$ cat config.mk
export PLATFORM = asap7
export DESIGN_NAME = run_controller
export DESIGN_NICKNAME = d
export VERILOG_FILES = /design/src/rtl/cpu_ctrl_pkg.sv /design/src/rtl/tick_prescaler.sv /design/src/rtl/run_controller.sv
export SDC_FILE = /design/constraint.sdc
export NUM_CORES = 1
export LEC_CHECK = 0
export BUFFER_PORTS_ARGS = -buffer_cell BUFx2_ASAP7_75t_R
export CAP_MARGIN = 10
export CORE_MARGIN = 1
export CORE_UTILIZATION = 55
export CORNER = WC
export CTS_CLUSTER_SIZE = 10
export DETAILED_ROUTE_END_ITERATION = 16
export GPL_TIMING_DRIVEN = 0
export PLACE_DENSITY = 0.81
export RECOVER_POWER = 50
export SYNTH_ARGS = -nofsm -noshare
export SYNTH_HDL_FRONTEND = slang
export SYNTH_SLANG_ARGS = --single-unit
$ cat constraint.sdc
# times in ps, capacitances in fF
create_clock -name Clock -period 720 [get_ports Clock]
set_input_delay 0 -clock Clock [delete_from_list [all_inputs] [get_ports Clock]]
set_output_delay 0 -clock Clock [all_outputs]
set_load 0.5 [all_outputs]
$ cat src/rtl/cpu_ctrl_pkg.sv
// cpu_ctrl_pkg: run-control state encodings and default prescaler terminal count
package cpu_ctrl_pkg;
  typedef enum logic [1:0] {HALT = 2'd0, RUN = 2'd1, STEP = 2'd2, BREAK = 2'd3} run_state_t;
  localparam logic [26:0] COUNT_MAX_DEFAULT = 27'd1_499_999;
endpackage

$ cat src/rtl/tick_prescaler.sv
// tick_prescaler: pace tick every COUNT_MAX+1 cycles, or every cycle in turbo
module tick_prescaler
  import cpu_ctrl_pkg::*;
#(
  parameter logic [26:0] COUNT_MAX = COUNT_MAX_DEFAULT
) (
  input  logic Clock,
  input  logic Reset,
  input  logic Turbo,
  output logic Tick
);
  logic [26:0] count;
  // starting at 1 puts the first tick COUNT_MAX cycles after reset release
  always_ff @(posedge Clock)
    count <= Reset ? 27'd1 : (count == COUNT_MAX) ? 27'd0 : count + 27'd1;
  assign Tick = (count == 27'd0) || Turbo;
endmodule

$ cat src/rtl/run_controller.sv
// run_controller: run/step/halt/breakpoint sequencing of CPU instruction execution
module run_controller
  import cpu_ctrl_pkg::*;
#(
  parameter logic [26:0] COUNT_MAX = COUNT_MAX_DEFAULT,
  parameter bit          START_RUN = 1'b1
) (
  input  logic        Clock,
  input  logic        Reset,
  input  logic        Turbo,
  input  logic        RunReq,
  input  logic        StepReq,
  input  logic        HaltReq,
  input  logic        BrkEn,
  input  logic [7:0]  BrkAddr,
  input  logic [7:0]  IP,
  output logic        Go,
  output logic [1:0]  State,
  output logic        BrkHit,
  output logic [15:0] InstrCount
);
  logic       tick, bp, skip;
  run_state_t state, state_nx;
  tick_prescaler #(.COUNT_MAX(COUNT_MAX)) u_prescaler (
    .Clock(Clock),
    .Reset(Reset),
    .Turbo(Turbo),
    .Tick (tick)
  );
  always_ff @(posedge Clock) begin
    if (Reset) begin
      state      <= START_RUN ? RUN : HALT;
      skip       <= 1'b0;
      BrkHit     <= 1'b0;
      InstrCount <= 16'd0;
    end else begin
      state      <= state_nx;
      // leaving BREAK lets the breakpointed instruction execute once before re-arming
      skip       <= (state == BREAK && state_nx != BREAK) ? 1'b1 : Go ? 1'b0 : skip;
      BrkHit     <= state == RUN && state_nx == BREAK;
      InstrCount <= InstrCount + 16'(Go);
    end
  end
  always_comb begin
    state_nx = state;
    case (state)
      HALT, BREAK: state_nx = HaltReq ? HALT : RunReq ? RUN : StepReq ? STEP : state;
      RUN:         state_nx = HaltReq ? HALT : (tick && bp) ? BREAK : RUN;
      STEP:        state_nx = (HaltReq || Go) ? HALT : STEP;
      default:     state_nx = HALT;
    endcase
  end
  always_comb begin
    bp    = BrkEn && (IP == BrkAddr) && !skip;
    Go    = !Reset && tick && ((state == RUN && !bp) || state == STEP);
    State = state;
  end
endmodule

==> flow_summary.yaml, run 1 <==
worst_hold_path:
  min_from: "RunReq"
  min_path_type: "in2reg"
  hold-path-endpoint: "State[1]$_SDFF_PP0_"
  holdPathStages: 5
placement:
  io_buffers: 41
  place_hpwl_um: 459
  pre_cts_ws_ps: 116
  globalplace.congestion: 0.515
floorplan:
  core_sq_um: 63.0
  die_y_um: 10.1
  die_w_um: 10.1
  die-area_sq_um: 101
  start_util: 0.569
  rows: 29
  io_pins: 43
run_status:
  status: "completed"
cts:
  cts_tree: "done"
  cts_sinks: 47
  clockBufferDepth: 2
  htreeDepth: 2
  clock_latency_ps: 86
  cts-root-buf: "BUFx2"
  path_clk_slew_ps: 64
  cts_resized: 0
  cts_buffers: 5
setup_path:
  reg2reg_depth: 8
  worstSetupPathType: "reg2reg"
  r2r-end: "u_prescaler.count[19]$_SDFF_PP0_"
  worst_setup_path_end_kind: "flip-flop"
  required_ps: 785
  cp_data_arrival_time_ps: 678
  r2r_slack_ps: 107
  cp_max_fo: 10
  critPathLaunchType: "flip-flop"
  r2r_start: "u_prescaler.count[0]$_SDFF_PP1_"
synth:
  synth_cell_types: 28
  synth.avg_cell_area_sq_um: 0.129
  syn_nets: 301
  yosys_warnings: 1
  syn_inst: 278
  synth_area_sq_um: 35.9
  seq_area_frac_synth: 0.382
  ys_ff_latch: 47
route:
  vias_per_cell: 6.61
  wl_m4_um: 63
  antenna_left: 0
  drc: 0
  wl_m3_um: 298
  first_pass_iters: 4
  vias: 2623
  wl_um: 608
  wire_per_inst_um: 1.53
  drt_iter0_markers: 38
  m2_length_um: 221
timing:
  drv_slew: 0
  fin_tns_setup_ps: 0
  hold_viol_final: 0
  tightest_slew_ps: 139
  max_freq_ghz: 1.63
  setup_viol: 0
  finalCritPeriodShare: 0.851
  slew_headroom: 0.567
  min_period_ps: 613
  rsz0062_at_grt: "no"
  setup_slack_ps: 107
  finClkSkew_ps: 12.0
run:
  cap_violations: 0
finish:
  drive_above_1_share: 0.372
  syn2layout_area_growth_pct: 18.4
  nNetsFinal: 361
  diodes: 0
  n_fill_cell: 359
power:
  vdd.ir_drop.worst_mv: 0.805
  p_leak_nw: 547
  powerDensity_nw_per_um2: 2710
global_route:
  grt_max_degree: 15
  grt_pass1_wl_um: 1020
  first_global_vias: 2516
  grt-ovfl-total: 0
  grtUsageTotal: 0.0764
what timing repair did:
action | 4_1_cts | 5_1_grt
hold buffers | 12 | 0
setup buffers | 0 | 0
endpoints found under the hold margin | 9 | 0
registers in the layout, summed over array words and instances (netlist names):
register and cells:
BrkHit 1, skip 1, State 2, InstrCount 16
u_prescaler.count 27
power by group:
group / switching, mW / internal (mW)
sequential: 0.00102 / 0.0615
combinational: 0.00524 / 0.00698
clock: 0.0191 / 0.0204
cells in the final DEF, fill, tap and decap left out:
cell | Yosys | final
BUFx2 | 11 | 69
DFFHQNx1 | 47 | 47
INVx1 | 27 | 27
OR3x1 | 27 | 27
AND3x1 | 26 | 26
OR2x2 | 17 | 17
NAND2x1 | 17 | 17
XOR2x2 | 14 | 14
OR4x1 | 14 | 14
OAI21x1 | 13 | 13
AO21x1 | 10 | 10
AND4x1 | 8 | 8
NOR2x1 | 8 | 8
AND2x2 | 8 | 8
OR5x1 | 5 | 5
OA211x2 | 4 | 4
AOI21x1 | 3 | 3
OA21x2 | 3 | 3
XNOR2x2 | 3 | 3
AND5x1 | 2 | 2
AO31x2 | 2 | 2
NAND3x1 | 2 | 2
AOI211x1 | 2 | 2
BUFx4f | 0 | 2
OA31x2 | 1 | 1
AO221x1 | 1 | 1
BUFx6f | 1 | 1
BUFx3 | 1 | 1
AO32x1 | 1 | 1
BUFx24 | 0 | 1
cells by family (layout without fill, tap and decap cells):
family | after synthesis | in the layout | synth area share
AND/OR/NAND/NOR | 134 | 134 | 0.346
flip-flops | 47 | 47 | 0.382
AO/OA/AOI/OAI | 40 | 40 | 0.134
buffers and inverters | 40 | 101 | 0.0618
XOR/XNOR | 17 | 17 | 0.0760
routing by layer:
layer / track usage / up-vias / part of all wire
M1: - / 1086 / -
M2: 0.160 / 1349 / 0.36
M3: 0.158 / 154 / 0.49
M4: 0.0260 / 34 / 0.10
M5: 0.0262 / 0 / 0.039
M6: 0 / 0 / 0
M7: 0 / - / 0
through the flow:
stage | util | std cells | area, sq um | hold slack (ps) | total power, mW
after CTS | 0.674 | 397 | 42.4 | 4.02 | 0.115
after detailed placement | 0.643 | 377 | 40.5 | 47.0 | 0.0770
after global placement | 0.643 | 377 | 40.5 | 46.0 | 0.0769
after floorplan | - | 278 | 35.9 | 16.8 | 0.0737
final | 0.674 | 397 | 42.4 | 4.15 | 0.115
after global routing | 0.674 | 397 | 42.4 | 2.51 | 0.117
cells in the mapped netlist (all sizes together):
library cell  count  share of area
OR3              27          0.066
XNOR2             3          0.013
BUF              13          0.029
NAND2            17          0.041
AOI21             3         0.0098
DFFHQN           47           0.38
OA21              3         0.0085
AND4              8          0.023
XOR2             14          0.063
AO221             1         0.0041
AND2              8          0.020
AO21             10          0.024
AO32              1         0.0033
NOR2              8          0.020
OR4              14          0.040
OR2              17          0.041
AO31              2          0.013
OR5               5          0.016
INV              27          0.033
AND5              2         0.0065
AND3             26          0.063
NAND3             2         0.0089
OA211             4          0.013
OA31              1         0.0061
OAI21            13          0.042
AOI211            2         0.0098
cell type report:
cell class	count	area, sq um	area share
plain buffers	13	1.04	0.0244
inverters	27	1.18	0.0278
multi-input cells	191	19.9	0.470
clock buffers	8	1.04	0.0244
well taps	58	1.69	0.0398
flip-flops and latches	47	13.7	0.323
repair buffers	53	3.86	0.0910
worst max-delay path, stage by stage (launching register included):
cell	delay (ps)
DFFHQNx1	116
OR5x1	108
OR5x1	110
OR4x1	77
BUFx6f	39
OR3x1	58
OAI21x1	20
OA211x2	42
BUFx3	24
worst max-delay path by stage:
stage,to,slack (ps),cells past startpoint,from
finish,u_prescaler.count[19]$_SDFF_PP0_,107,8,u_prescaler.count[0]$_SDFF_PP1_
global route,u_prescaler.count[19]$_SDFF_PP0_,87,8,u_prescaler.count[0]$_SDFF_PP1_
CTS,u_prescaler.count[19]$_SDFF_PP0_,105,8,u_prescaler.count[0]$_SDFF_PP1_
detailed placement,u_prescaler.count[19]$_SDFF_PP0_,116,8,u_prescaler.count[0]$_SDFF_PP1_
global placement,u_prescaler.count[19]$_SDFF_PP0_,114,8,u_prescaler.count[0]$_SDFF_PP1_
floorplan,u_prescaler.count[19]$_SDFF_PP0_,141,8,u_prescaler.count[0]$_SDFF_PP1_
No activity file was read; power rests on OpenSTA's default activity.
==> run 2: changes to the inputs <==
--- a/config.mk
+++ b/config.mk
@@ -15,6 +15,8 @@
 export GPL_TIMING_DRIVEN = 0
 export PLACE_DENSITY = 0.81
 export RECOVER_POWER = 50
+export REMOVE_ABC_BUFFERS = 1
 export SYNTH_ARGS = -nofsm -noshare
 export SYNTH_HDL_FRONTEND = slang
 export SYNTH_SLANG_ARGS = --single-unit
+export TNS_END_PERCENT = 30
==> run 2 against run 1 <==
Net effect:
- cell count decreased by 2.8%
- flip-flop and latch count is the same
- combinational power decreased by 4%
- power down 7.3%
- critical path type unchanged
- largest cell class unchanged
- highest routed layer unchanged
==> flow_summary.yaml, run 2 (synthesized netlist as in run 1, its figures left out) <==
cts:
  cts-root-buf: "BUFx2"
  cts_resized: 0
  cts_buffers: 5
  post-cts-setup-buffer-count: 0
  cts_sinks: 47
  htreeDepth: 2
  clockBufferDepth: 2
  path_clk_slew_ps: 65
  ctsHoldBuffers: 13
  cts_tree: "done"
  clock_latency_ps: 86
power:
  vdd.ir_drop.worst_mv: 0.868
  powerDensity_nw_per_um2: 2580
  fin_total_pwr_uw: 106
  p_leak_nw: 519
setup_path:
  worstSetupPathType: "reg2reg"
  cp_data_arrival_time_ps: 696
  cp_max_fo: 11
  critPathLaunchType: "flip-flop"
  worst_setup_path_end_kind: "flip-flop"
  required_ps: 784
finish:
  largest_reg_flops: 27
  top_register: "u_prescaler.count"
  nNetsFinal: 350
  final_area_sq_um: 41.3
  final_core_util: 0.655
  drive_above_1_share: 0.351
  syn2layout_area_growth_pct: 15.1
  diodes: 0
  layout_commonest_cell: "BUFx2"
  final_cell_mix: "BUFx2, DFFHQNx1, INVx1, OR3x1, AND3x1"
route:
  vias: 2515
  drc: 0
  first_pass_iters: 4
  drt_iter0_markers: 51
  antenna_left: 0
  wl_m3_um: 285
  wl_m4_um: 40
  vias_per_cell: 6.52
  m2_length_um: 226
  wl_um: 587
  wire_per_inst_um: 1.52
run:
  cap_violations: 0
placement:
  pre_cts_ws_ps: 101
  globalplace.congestion: 0.533
  io_buffers: 42
  placed_area_sq_um: 39.6
  place_hpwl_um: 437
global_route:
  grt-ovfl-total: 0
  first_global_vias: 2440
  grtUsageTotal: 0.0735
  grt_max_degree: 25
  grt_pass1_wl_um: 984
floorplan:
  die_w_um: 10.1
  core_sq_um: 63.0
  die-area_sq_um: 101
  start_util: 0.569
  die_y_um: 10.1
  io_pins: 43
  rows: 29
timing:
  max_freq_ghz: 1.58
  fin_tns_setup_ps: 0
  setup_viol: 0
  min_period_ps: 632
  finClkSkew_ps: 10.3
  setup_slack_ps: 88.0
  slew_headroom: 0.231
  drv_slew: 0
  rsz0062_at_grt: "no"
  finalCritPeriodShare: 0.878
  hold_viol_final: 0
  tightest_slew_ps: 246
worst_hold_path:
  min_path_type: "in2reg"
run_status:
  status: "completed"
## run 2: through the flow
step,instances,hold WS [ps]
finish,386,10.9
global route,386,8.35
CTS,386,8.34
detailed placement,365,50.2
global placement,365,48.6
floorplan,265,-8.68
## run 2: worst paths after layout
check | cells after the start | to | startpoint | slack (ps)
max | 6 | u_prescaler.count[24]$_SDFF_PP0_ | u_prescaler.count[0]$_SDFF_PP1_ | 88
min reg2reg | 1 | u_prescaler.count[22]$_SDFF_PP0_ | u_prescaler.count[22]$_SDFF_PP0_ | 85
max reg2reg | 6 | u_prescaler.count[24]$_SDFF_PP0_ | u_prescaler.count[0]$_SDFF_PP1_ | 88
min | 5 | InstrCount[6]$_SDFF_PP0_ | Reset | 11
## run 2: worst max-delay path, cell delays in order (launching register included)
cell and delay (ps):
DFFHQNx1 119, OR5x1 108, OR5x1 110, OR4x1 112, OR4x1 94, OAI21x1 23
OA211x2 43
## run 2: per-layer routing
layer / track usage / vias to the layer above / share of wire
M1: - / 1064 / -
M2: 0.154 / 1312 / 0.39
M3: 0.151 / 104 / 0.49
M4: 0.0239 / 35 / 0.068
M5: 0.0283 / 0 / 0.060
M6: 0 / 0 / 0
M7: 0 / - / 0
## run 2: power by group
part	internal, mW	switching, mW
sequential	0.0615	0.00103
clock	0.0115	0.0201
combinational	0.00671	0.00502
## run 2: cell type report
cell class / count / area, sq um
Timing Repair Buffer: 55 / 4.01
Clock inverter: 2 / 0.175
Sequential cell: 47 / 13.7
Inverter: 27 / 1.18
Tap cell: 58 / 1.69
Fill cell: 345 / 21.7
Multi-Input combinational cell: 191 / 19.9
Clock buffer: 6 / 0.569
==> run 3: changes to the inputs <==
--- a/config.mk
+++ b/config.mk
@@ -10,6 +10,7 @@
 export CORE_MARGIN = 1
 export CORE_UTILIZATION = 55
 export CORNER = WC
+export CTS_BUF_LIST = BUFx8_ASAP7_75t_R BUFx16f_ASAP7_75t_R
 export CTS_CLUSTER_SIZE = 10
 export DETAILED_ROUTE_END_ITERATION = 16
 export GPL_TIMING_DRIVEN = 0
==> run 3 against run 2 <==
Net effect:
- utilization shrank 0.23 points
- first-iteration DRC count grew 9.8%
- critical path depth is the same
- power grew 8.2%
- clock-buffer cell count shrank 1
- highest routed layer unchanged
- largest cell class unchanged
- critical path type unchanged
- register-to-register slack gained 14 ps
- cell count shrank 1.8%
- sequential share of layout area grew 0.12 points
- flip-flop and latch count is the same
- sequential power grew 0.6%
==> flow_summary.yaml, run 3 (synthesized netlist as in run 1, its figures left out) <==
worst_hold_path:
  min_path_type: "in2reg"
finish:
  largest_reg_flops: 27
  final_cell_mix: "BUFx2, DFFHQNx1, INVx1, OR3x1, AND3x1"
  nNetsFinal: 343
  regArea_sq_um: 13.7
  final_core_util: 0.653
  layout_commonest_cell: "BUFx2"
  diodes: 0
  drive_above_1_share: 0.336
  top_register: "u_prescaler.count"
  syn2layout_area_growth_pct: 14.7
  n_fill_cell: 347
  multi_input_area_sq_um: 19.9
setup_path:
  max_stage_delay_ps: 113
  critPathLaunchType: "flip-flop"
  required_ps: 770
  reg2reg_depth: 6
  worstSetupPathType: "reg2reg"
  r2r_start: "u_prescaler.count[0]$_SDFF_PP1_"
  endpoint: "u_prescaler.count[24]$_SDFF_PP0_"
  critPathSlowestCell: "OR4x1"
  cp_max_fo: 11
  r2r-end: "u_prescaler.count[24]$_SDFF_PP0_"
  cp_data_arrival_time_ps: 668
  crit_path_cell_trace: "OR5x1 > OR5x1 > OR4x1 > OR4x1 > OAI21x1 > OA211x2"
  r2r_slack_ps: 102
  worst_setup_path_end_kind: "flip-flop"
  crit_start: "u_prescaler.count[0]$_SDFF_PP1_"
cts:
  clock_latency_ps: 69
  cts_tree: "done"
  cts_buffers: 5
  cts_resized: 0
  path_clk_slew_ps: 26
  cts-root-buf: "BUFx8"
  clockBufferDepth: 2
  cts_sinks: 47
  htreeDepth: 2
power:
  pwr-share-clk: 0.352
  fin_total_pwr_uw: 115
  pwr-share-seq: 0.547
  vdd.ir_drop.worst_mv: 1.10
  powerDensity_nw_per_um2: 2800
  p_leak_nw: 520
  switching_share: 0.229
  switchingPower_uw: 26.4
  p_int_uw: 88.3
  combPwrFrac: 0.101
route:
  vias_per_cell: 6.68
  vias: 2533
  drt_iter0_markers: 56
  wl_um: 576
  first_pass_iters: 3
  wl_m4_um: 39
  m2_length_um: 220
  antenna_left: 0
  wl_m3_um: 278
  drc: 0
  wire_per_inst_um: 1.52
timing:
  hold_ws_ps: 1.93
  finalCritPeriodShare: 0.858
  slew_headroom: 0.236
  tightest_slew_ps: 244
  rsz0062_at_grt: "no"
  fin_tns_setup_ps: 0
  drv_slew: 0
  min_period_ps: 618
  hold_viol_final: 0
  setup_viol: 0
  finClkSkew_ps: 4.60
  max_freq_ghz: 1.62
floorplan:
  io_pins: 43
  die_w_um: 10.1
  rows: 29
  core_sq_um: 63.0
  start_util: 0.569
  die-area_sq_um: 101
  die_y_um: 10.1
global_route:
  grt_max_degree: 25
  first_global_vias: 2400
  grtUsageTotal: 0.0720
  grt_pass1_wl_um: 966
  grt-ovfl-total: 0
placement:
  io_buffers: 42
  globalplace.congestion: 0.533
  place_hpwl_um: 437
run_status:
  status: "completed"
run:
  cap_violations: 0
[run 3: cell types whose count changed in the layout (fill, tap and decap cells not counted)]
cell	delta
INVx2	+1
BUFx2	-12
BUFx8	+5
BUFx10	-1
[run 3: worst min-delay path by stage]
| stage | startpoint | end | slack [ps] | cells after the start |
|---|---|---|---|---|
| 6_report | RunReq | State[0]$_SDFF_PP1_ | 2 | 4 |
| 5_1_grt | StepReq | State[0]$_SDFF_PP1_ | 2 | 4 |
| 4_1_cts | StepReq | State[0]$_SDFF_PP1_ | 2 | 4 |
| 3_5_place_dp | Reset | InstrCount[9]$_SDFF_PP0_ | 50 | 2 |
| 3_3_place_gp | Reset | InstrCount[9]$_SDFF_PP0_ | 49 | 2 |
| 2_1_floorplan | Reset | InstrCount[9]$_SDFF_PP0_ | -9 | 1 |
[run 3: cell type report]
| cell class | instances | share of cell area |
|---|---|---|
| multi-input cells | 191 | 0.485 |
| flip-flops and latches | 47 | 0.333 |
| repair buffers | 48 | 0.0851 |
| well taps | 58 | 0.0411 |
| inverters | 27 | 0.0287 |
| clock buffers | 5 | 0.0213 |
| clock inverters | 3 | 0.00567 |
[run 3: power groups by stage]
stage	registers, mW	logic [mW]	clock network [mW]
3_3_place_gp	0.0652	0.0111	0
3_5_place_dp	0.0653	0.0112	0
6_report	0.0631	0.0116	0.0405
2_1_floorplan	0.0651	0.00790	0
4_1_cts	0.0631	0.0117	0.0409
5_1_grt	0.0631	0.0122	0.0429
[run 3: metrics by stage]
| stage | setup slack, ps | instance area [sq um] | instances |
|---|---|---|---|
| after floorplan | 133 | 34.8 | 265 |
| after global placement | 101 | 39.6 | 365 |
| after detailed placement | 101 | 39.6 | 365 |
| after CTS | 104 | 41.1 | 379 |
| after global routing | 88.5 | 41.1 | 379 |
| final | 102 | 41.1 | 379 |
[run 3: what timing repair did]
action | in CTS | in global routing
hold buffers | 6 | 0
setup buffers | 0 | 0
endpoints found under the hold margin | 6 | 0
[run 3: critical path, delay by kind of cell (launching register included)]
kind               cells  cell delay [ps]
and+or+nand+nor        4              424
DFF                    1              107
AOI/OAI and AO/OA      2               66
[run 3: layer usage]
layer  share of wire  vias up  track usage
M1                 -     1050            -
M2              0.38     1328        0.150
M3              0.48      118        0.148
M4             0.068       37       0.0211
M5             0.066        0       0.0317
M6                 0        0            0
M7                 0        -            0
